`src/rtl/regfile_pkg.sv`:
```
// Shared widths, queue entry layout and slot encoding for the register-file
// write-back buffer.
package regfile_pkg;

    localparam int ADDR_W = 5;
    localparam int DATA_W = 32;

    typedef struct packed {
        logic [ADDR_W-1:0] addr;
        logic [DATA_W-1:0] data;
    } wb_entry_t;

    typedef enum logic {
        SLOT_READ  = 1'b0,
        SLOT_WRITE = 1'b1
    } slot_e;

    localparam logic [0:0] ST_IDLE  = 1'b0;
    localparam logic [0:0] ST_DRAIN = 1'b1;

endpackage

```
`src/rtl/wb_fifo.sv`:
```
// Circular queue of pending register writes; exposes every slot's address, data
// and occupancy so the owner can search it for read hazards.
module wb_fifo
    import regfile_pkg::*;
#(
    parameter int DEPTH = 4
) (
    input  logic                         clk,
    input  logic                         rst_n,
    input  logic                         push,
    input  logic                         pop,
    input  logic [ADDR_W-1:0]            push_addr,
    input  logic [DATA_W-1:0]            push_data,
    output logic [ADDR_W-1:0]            head_addr,
    output logic [DATA_W-1:0]            head_data,
    output logic                         full,
    output logic [$clog2(DEPTH+1)-1:0]   count,
    output logic [$clog2(DEPTH)-1:0]     rd_ptr,
    output logic [DEPTH-1:0]             entry_valid,
    output logic [DEPTH*ADDR_W-1:0]      entry_addr,
    output logic [DEPTH*DATA_W-1:0]      entry_data
);
    localparam int PTR_W = $clog2(DEPTH);
    localparam int CNT_W = $clog2(DEPTH+1);

    wb_entry_t        mem [DEPTH];
    logic [PTR_W-1:0] wr_ptr;
    logic             do_push;
    logic             do_pop;

    assign full    = (count == CNT_W'(DEPTH));
    assign do_push = push && !full;
    assign do_pop  = pop && (count != '0);

    always_ff @(posedge clk or negedge rst_n) begin
        if (!rst_n) begin
            wr_ptr <= '0;
            rd_ptr <= '0;
            count  <= '0;
            for (int i = 0; i < DEPTH; i++) mem[i] <= '0;
        end else begin
            if (do_push) begin
                mem[wr_ptr].addr <= push_addr;
                mem[wr_ptr].data <= push_data;
                wr_ptr           <= wr_ptr + 1'b1;
            end
            if (do_pop) rd_ptr <= rd_ptr + 1'b1;
            count <= count + CNT_W'(do_push) - CNT_W'(do_pop);
        end
    end

    assign head_addr = mem[rd_ptr].addr;
    assign head_data = mem[rd_ptr].data;

    // A slot is live when its distance from the head is below the occupancy.
    for (genvar j = 0; j < DEPTH; j++) begin : g_slot
        logic [PTR_W-1:0] age;
        assign age                              = PTR_W'(j) - rd_ptr;
        assign entry_valid[j]                   = CNT_W'(age) < count;
        assign entry_addr[j*ADDR_W +: ADDR_W]   = mem[j].addr;
        assign entry_data[j*DATA_W +: DATA_W]   = mem[j].data;
    end

endmodule

```
`src/rtl/regfile_wb_buffer.sv`:
```
// Write-back buffer in front of the 32x32 register file: queues results, drains one
// per cycle, and arbitrates the file's mode line. Optional WB_BYPASS_EN forwards
// queued data to readers; without it a queued address stalls the read until drained.
module regfile_wb_buffer
    import regfile_pkg::*;
#(
    parameter int DEPTH = 4
) (
    input  logic                        clk,
    input  logic                        rst_n,
    input  logic                        wb_valid,
    output logic                        wb_ready,
    input  logic [ADDR_W-1:0]           wb_addr,
    input  logic [DATA_W-1:0]           wb_data,
    input  logic                        op_read_req,
    input  logic [ADDR_W-1:0]           op_read_addr,
    output logic [DATA_W-1:0]           op_read_value,
    output logic                        op_read_valid,
    output logic                        rf_mode,
    output logic [ADDR_W-1:0]           rf_write_addr,
    output logic [DATA_W-1:0]           rf_write_value,
    output logic [ADDR_W-1:0]           rf_read_addr,
    input  logic [DATA_W-1:0]           rf_read_value,
    output logic [$clog2(DEPTH+1)-1:0]  count
);
    localparam int PTR_W = $clog2(DEPTH);
    localparam int CNT_W = $clog2(DEPTH+1);

    logic                    push, pop, full, hit;
    logic [ADDR_W-1:0]       head_addr;
    logic [DATA_W-1:0]       head_data;
    logic [PTR_W-1:0]        rd_ptr, idx;
    logic [DEPTH-1:0]        entry_valid;
    logic [DEPTH*ADDR_W-1:0] entry_addr;
    logic [DEPTH*DATA_W-1:0] entry_data;
    logic [CNT_W-1:0]        count_next;
    logic [0:0]              state;
    slot_e                   slot;

    wb_fifo #(.DEPTH(DEPTH)) u_fifo (
        .clk        (clk),
        .rst_n      (rst_n),
        .push       (push),
        .pop        (pop),
        .push_addr  (wb_addr),
        .push_data  (wb_data),
        .head_addr  (head_addr),
        .head_data  (head_data),
        .full       (full),
        .count      (count),
        .rd_ptr     (rd_ptr),
        .entry_valid(entry_valid),
        .entry_addr (entry_addr),
        .entry_data (entry_data)
    );

    assign wb_ready   = !full;
    assign push       = wb_valid && !full;
    assign pop        = (slot == SLOT_WRITE);
    assign count_next = count + CNT_W'(push) - CNT_W'(pop);

    always_ff @(posedge clk or negedge rst_n) begin
        if (!rst_n) state <= ST_IDLE;
        else        state <= (count_next != '0) ? ST_DRAIN : ST_IDLE;
    end

`ifdef WB_BYPASS_EN
    logic [DATA_W-1:0] fwd;
`endif

    // Walk oldest to youngest so the last match is the youngest write.
    always_comb begin
        hit = 1'b0;
        idx = '0;
`ifdef WB_BYPASS_EN
        fwd = '0;
`endif
        for (int i = 0; i < DEPTH; i++) begin
            idx = rd_ptr + PTR_W'(i);
            if (entry_valid[idx] && entry_addr[int'(idx)*ADDR_W +: ADDR_W] == op_read_addr) begin
                hit = 1'b1;
`ifdef WB_BYPASS_EN
                fwd = entry_data[int'(idx)*DATA_W +: DATA_W];
`endif
            end
        end
    end

    assign slot = ((state == ST_DRAIN) && (!op_read_req || hit || full)) ? SLOT_WRITE : SLOT_READ;

    assign rf_mode        = (slot == SLOT_WRITE);
    assign rf_write_addr  = rf_mode ? head_addr : '0;
    assign rf_write_value = rf_mode ? head_data : '0;
    assign rf_read_addr   = op_read_addr;

`ifdef WB_BYPASS_EN
    assign op_read_valid = op_read_req && (hit || slot == SLOT_READ);
    assign op_read_value = !op_read_valid ? '0 : (hit ? fwd : rf_read_value);
`else
    logic unused_data;
    assign unused_data   = ^entry_data;
    assign op_read_valid = op_read_req && (slot == SLOT_READ);
    assign op_read_value = op_read_valid ? rf_read_value : '0;
`endif

endmodule

```
`config.mk`:
```
export PLATFORM = asap7
export DESIGN_NAME = regfile_wb_buffer
export DESIGN_NICKNAME = d
export VERILOG_FILES = /design/src/rtl/regfile_pkg.sv /design/src/rtl/wb_fifo.sv /design/src/rtl/regfile_wb_buffer.sv
export SDC_FILE = /design/constraint.sdc
export NUM_CORES = 1
export LEC_CHECK = 0
export BUFFER_PORTS_ARGS = -buffer_cell BUFx4_ASAP7_75t_R
export CORE_ASPECT_RATIO = 0.5
export CORE_UTILIZATION = 40
export CORNER = TC
export CTS_CLUSTER_SIZE = 40
export DETAILED_ROUTE_END_ITERATION = 8
export MAX_ROUTING_LAYER = M5
export PLACE_DENSITY = 0.7
export SYNTH_ARGS = -nofsm -noshare
export SYNTH_HDL_FRONTEND = slang
export SYNTH_HIERARCHICAL = 1
export SYNTH_MINIMUM_KEEP_SIZE = 0
export SYNTH_SLANG_ARGS = --single-unit
```
`constraint.sdc`:
```
# times in ps, capacitances in fF
create_clock -name clk -period 590 [get_ports clk]
set_clock_uncertainty 15 [all_clocks]
set_input_delay 118 -clock clk [delete_from_list [all_inputs] [get_ports clk]]
set_output_delay 118 -clock clk [all_outputs]
set_load 10 [all_outputs]
```
==> impl_metrics.toml, run 1 <==
[floorplanning]
rows = 51
die_area_um2 = 474
die_h_um = 15.9
ioPinCount = 158
chipWidth_um = 29.8
start_util_pct = 40.4
core-area_um2 = 382

[detailed_routing]
wl_per_cell_um = 2.25
drt_iter0_markers = 250
vias_per_cell = 7.39
ant_nets = 0
vias = 11800
wirelength_mm = 3.58
drtPass1Iterations = 4
drc = 0

[layout]
fill_cells = 1894
drive_gt1_share_pct = 35.8
final_util_pct = 48.3
final_cell_area_um2 = 185
diodes = 0
syn_to_final_growth_pct = 19.4
nets = 1530

[logic_synthesis]
netlist_area_um2 = 155
syn_inst = 1182
ys_warn_count = 33
avgSynthCellArea_um2 = 0.131

[clock_network]
cts_hold_buf = 0
cts.sinks = 156
insertion_delay_ps = 82
clkSlewWorstSetupHoldPaths_ps = 14
cts_tree = "built"
cts_made_buffers = 17
htreeDepth = 4
cts_root_buffer = "BUFx8"
clk_path_buf_depth = 2

[sta]
max_freq_mhz = 1550
fin_ws_ps = -55.8
rsz0062_at_grt = "true"
finalHoldViolations = 0
max_slew.worst_pin.slew_ps = 404
whs_ps = 30.9
setup_viol = 71
slew_violations = 137
period_share_pct = 109
min_period_ps = 646
max_slew_margin_pct = -26.2

[worst_setup_path]
start_kind = "register"
crit_fanout = 27
cp_slowest_stage_delay_ps = 68
path_class = "register to output port"
slowest_stage = "DFFASRHQNx1"
crit_arrival_ps = 513
worstPathRequired_ps = 457
crit_path_cell_trace = "INVx3 -> BUFx6f -> NAND2x1 -> OA211x2 -> OAI21x1 -> AOI211x1 -> AO31x2 -> OR4x2 -> BUFx3 -> AND3x1 -> BUFx4"
critPathCaptureType = "output port"

[grt]
use_m4_pct = 1.87
grt_pass1_wl_mm = 5.58
track_usage_pct = 11.9
grt.busiest_layer = "M2"
m2_usage_pct = 21.3
grt_max_degree = 134
m3_usage_pct = 19.0
grt_pass1_vias = 10700
grt_overflow = 0

[run_status]
violations = "slew limit, setup timing"
status = "finished with violations"

[power_and_ir_drop]
power_density_nw_per_um2 = 15000
p_leak_nw = 139
ir_worst_vdd_uv = 6050

[place]
placed_area_um2 = 173
place_ws_ps = -17.0
gp_congestion = 0.594
place.port_buffers = 157
hpwl_mm = 2.26

[worst_hold_path]
hp-class = "primary input to asynchronous set/reset pin"

[run]
maxCapViolCount = 0
==> layout by cell type (no fill, tap or decap), drive strengths merged <==
master,instances
OAI21,7
OR2,5
NOR2,77
OA211,101
AO22,3
OA21,52
AO32,1
AOI211,11
AOI22,3
AO221,3
CKINVDC,2
DFFASRHQN,156
BUF,220
OR4,8
AND5,1
XOR2,6
TIEHI,156
AO211,7
OA31,2
NAND2,104
NOR3,10
OAI22,1
AND4,11
AO31,1
INV,158
AOI21,9
XNOR2,11
AND2,16
AND3,115
OR3,8
AO21,198
MAJ,2
==> final timing paths <==
kind	startpoint	end	slack [ps]	depth (start not counted)
worst min-delay path	rst_n	u_fifo/entry_data[28]	31	1
worst max-delay path	u_fifo/rd_ptr[1]	rf_write_value[14]	-56	11
min in group clk	wb_data[25]	u_fifo/entry_data[89]	54	2
worst max register to register	u_fifo/count[0]	u_fifo/rd_ptr[1]	52	15
worst min register to register	u_fifo/entry_data[124]	u_fifo/entry_data[124]	55	2
max in group asynchronous	rst_n	u_fifo/entry_addr[19]	335	2
==> metal layers <==
metal / vias up / wire, µm
M1: 4400 / -
M2: 6490 / 1370
M3: 771 / 1790
M4: 108 / 323
M5: 0 / 107
M6: 0 / 0
M7: - / 0
==> worst max-delay path: cells and delay by family, from the launching register on <==
kind / cells / cell delay [ps]
buf+inv: 4 / 134
compound gates: 4 / 119
flops: 1 / 68
simple gates: 3 / 97
==> final cells by class <==
cell class | instances | area [µm²] | area share (%)
clock buffer | 20 | 5.79 | 3.14
clock inverter | 12 | 1.69 | 0.916
inverter | 148 | 6.59 | 3.57
multi-input combinational | 773 | 78.7 | 42.6
sequential | 156 | 59.1 | 32.0
tap | 128 | 3.73 | 2.02
tie | 156 | 6.82 | 3.70
timing repair buffer | 200 | 22.1 | 12.0
==> per-stage QoR <==
stage                     cells  setup TNS, ps  total power, mW
after floorplan            1336          -15.2             2.14
after global placement     1543           -134             2.32
after detailed placement   1543           -512             2.33
after CTS                  1591          -2979             2.76
after global routing       1593          -4001             2.86
final                      1593          -3059             2.77
==> power breakdown <==
part	internal, mW	switching (mW)	total [mW]	leakage, nW
logic	0.802	0.964	1.77	101
clock network	0.220	0.152	0.372	10.7
registers	0.530	0.104	0.634	27.3
==> timing repair <==
action | 4_1_cts | 5_1_grt
cloned | 5 | 0
resized for setup | 85 | 2
setup endpoints to repair | 71 | 71
pin swaps | 13 | 4
setup buffers | 11 | 2
==> sequential cells by signal, indices dropped and copies added (netlist names) <==
signal	flops
state	1
u_fifo/entry_data	128
u_fifo/wr_ptr	2
u_fifo/rd_ptr	2
u_fifo/entry_addr	20
u_fifo/count	3
Note: power is estimated with default switching activity, not from simulation.
==> inputs of run 2 (changes only) <==
- CORE_MARGIN: default -> 1.5
- TNS_END_PERCENT: default -> 1
==> run 2 against run 1 <==
Effect of this change:
- the run ends with setup timing unresolved
- hold slack got worse by 2.3 ps
- flip-flop and latch count unchanged
- utilization increased by 0.41 points
- total power increased by 1.2%
- final area increased by 0.85%
- clock power increased by 1%
- largest cell class unchanged
- highest routed layer unchanged
==> impl_metrics.toml, run 2 (synthesized netlist as in run 1, its figures left out) <==
[floorplanning]
die_h_um = 16.9
ioPinCount = 158
die_area_um2 = 520
chipWidth_um = 30.8
rows = 51
start_util_pct = 40.4
core-area_um2 = 382

[worst_setup_path]
crit_fanout = 31
critPathCaptureType = "output port"
critPathTopFamily = "buffers and inverters"
path_class = "register to output port"
critical_path_buf_inv_count = 4
crit_top_cell = "BUFx6f"
worstPathRequired_ps = 457
cp_slowest_stage_delay_ps = 60
slowest_stage = "DFFASRHQNx1"
crit_path_cell_trace = "INVx1 -> BUFx3 -> OA211x2 -> AO21x1 -> XOR2x2 -> AND4x1 -> OR4x2 -> BUFx6f -> AND3x1 -> BUFx6f"
start_kind = "register"
crit_arrival_ps = 501

[run]
maxCapViolCount = 0

[sta]
slew_violations = 0
rsz0062_at_grt = "true"
max_slew_margin_pct = 43.3
period_share_pct = 107
min_period_ps = 634
whs_ps = 28.6
setup_viol = 71
setup-tns-final_ps = -2504
max_freq_mhz = 1580
fin_ws_ps = -43.6
max_slew.worst_pin.slew_ps = 181
finalHoldViolations = 0

[layout]
nets = 1522
largest_register_ffs = 128
syn_to_final_growth_pct = 20.4
fill_cells = 1847
diodes = 0
final_util_pct = 48.7
drive_gt1_share_pct = 35.2
final_cell_mix = "DFFASRHQNx1, TIEHIx1, INVx1"

[clock_network]
clkSlewWorstSetupHoldPaths_ps = 13
cts.sinks = 156
cts_made_buffers = 17
clk_path_buf_depth = 2
cts_tree = "built"
htreeDepth = 4
insertion_delay_ps = 78
cts_root_buffer = "BUFx8"

[run_status]
violations = "setup timing"
status = "finished with violations"

[detailed_routing]
ant_nets = 0
drtPass1Iterations = 4
wl_per_cell_um = 2.34
drc = 0
drt_iter0_markers = 337
vias_per_cell = 7.39
wirelength_mm = 3.70
vias = 11700

[grt]
track_usage_pct = 11.0
grt_max_degree = 150
grt_pass1_vias = 10500
grt_pass1_wl_mm = 5.71
grt_overflow = 0

[power_and_ir_drop]
power_density_nw_per_um2 = 15100
combPwrFrac_pct = 64.1
p_leak_nw = 143
clockPowerShare_pct = 13.4
total_power_mw = 2.81
switchingPower_mw = 1.22
p_seq_share_pct = 22.5
swShare_pct = 43.7
ir_worst_vdd_uv = 4690
intPower_mw = 1.58

[place]
hpwl_mm = 2.38
place.port_buffers = 157
gp_congestion = 0.606

[worst_hold_path]
hp-class = "primary input to asynchronous set/reset pin"
## run 2: cell type report
| class | instances | area, µm² | area share (%) |
|---|---|---|---|
| Multi-Input combinational cell | 773 | 78.5 | 42.2 |
| Sequential cell | 156 | 59.1 | 31.8 |
| Timing Repair Buffer | 192 | 23.8 | 12.8 |
| Tie cell | 156 | 6.82 | 3.67 |
| Inverter | 148 | 6.58 | 3.53 |
| Clock buffer | 23 | 6.24 | 3.35 |
| Tap cell | 128 | 3.73 | 2.01 |
| Clock inverter | 9 | 1.31 | 0.705 |
## run 2: routing by layer
layer  up-vias  routed length, µm  track usage (%)
M1        4384                  -                -
M2        6476               1430             19.6
M3         742               1830             17.5
M4         111                321             1.91
M5           0                124             1.90
M6           0                  0                -
M7           -                  0                -
## run 2: timing repair
item | CTS | global route
setup endpoints to repair | 71 | 71
setup buffers | 1 | 3
cloned | 4 | 0
hold buffers | 0 | 0
pin swaps | 8 | 4
gates resized for setup | 142 | 0
## run 2: power groups by stage
stage | logic, mW | clock network, mW | registers (mW)
final | 1.80 | 0.377 | 0.632
after floorplan | 1.51 | 0 | 0.627
after global routing | 1.87 | 0.389 | 0.640
after CTS | 1.77 | 0.378 | 0.632
after global placement | 1.68 | 0 | 0.635
after detailed placement | 1.70 | 0 | 0.637
## run 2: worst reg2reg max path: stages, from the launching register on
cell and delay (ps):
DFFASRHQNx1 66, INVx3 25, BUFx12f 33, AND2x2 38, AOI21x1 22, AO221x1 40
AOI211x1 22, AND4x1 27, OR4x2 55, BUFx6f 29, AND2x2 33, INVx1 23
NAND2x1 21, OR4x1 39, OA211x2 35
## run 2: final timing paths
path,start,endpoint,slack [ps],depth (start not counted)
worst max register to register,u_fifo/rd_ptr[1],u_fifo/count[2],58,14
min in group clk,u_fifo/entry_data[123],u_fifo/entry_data[123],55,2
max in group asynchronous,rst_n,u_fifo/entry_data[87],332,4
worst min-delay path,rst_n,u_fifo/entry_data[28],29,1
worst min register to register,u_fifo/entry_data[123],u_fifo/entry_data[123],55,2
worst max-delay path,u_fifo/rd_ptr[0],rf_write_value[14],-44,10
## run 2: per-stage QoR
stage / std cells / worst slack [ps] / instance area [µm²]
final: 1585 / -43.6 / 186
after global routing: 1585 / -57.5 / 186
after CTS: 1578 / -41.6 / 184
after detailed placement: 1541 / -1.15 / 173
after global placement: 1541 / 8.04 / 173
after floorplan: 1336 / -9.60 / 161
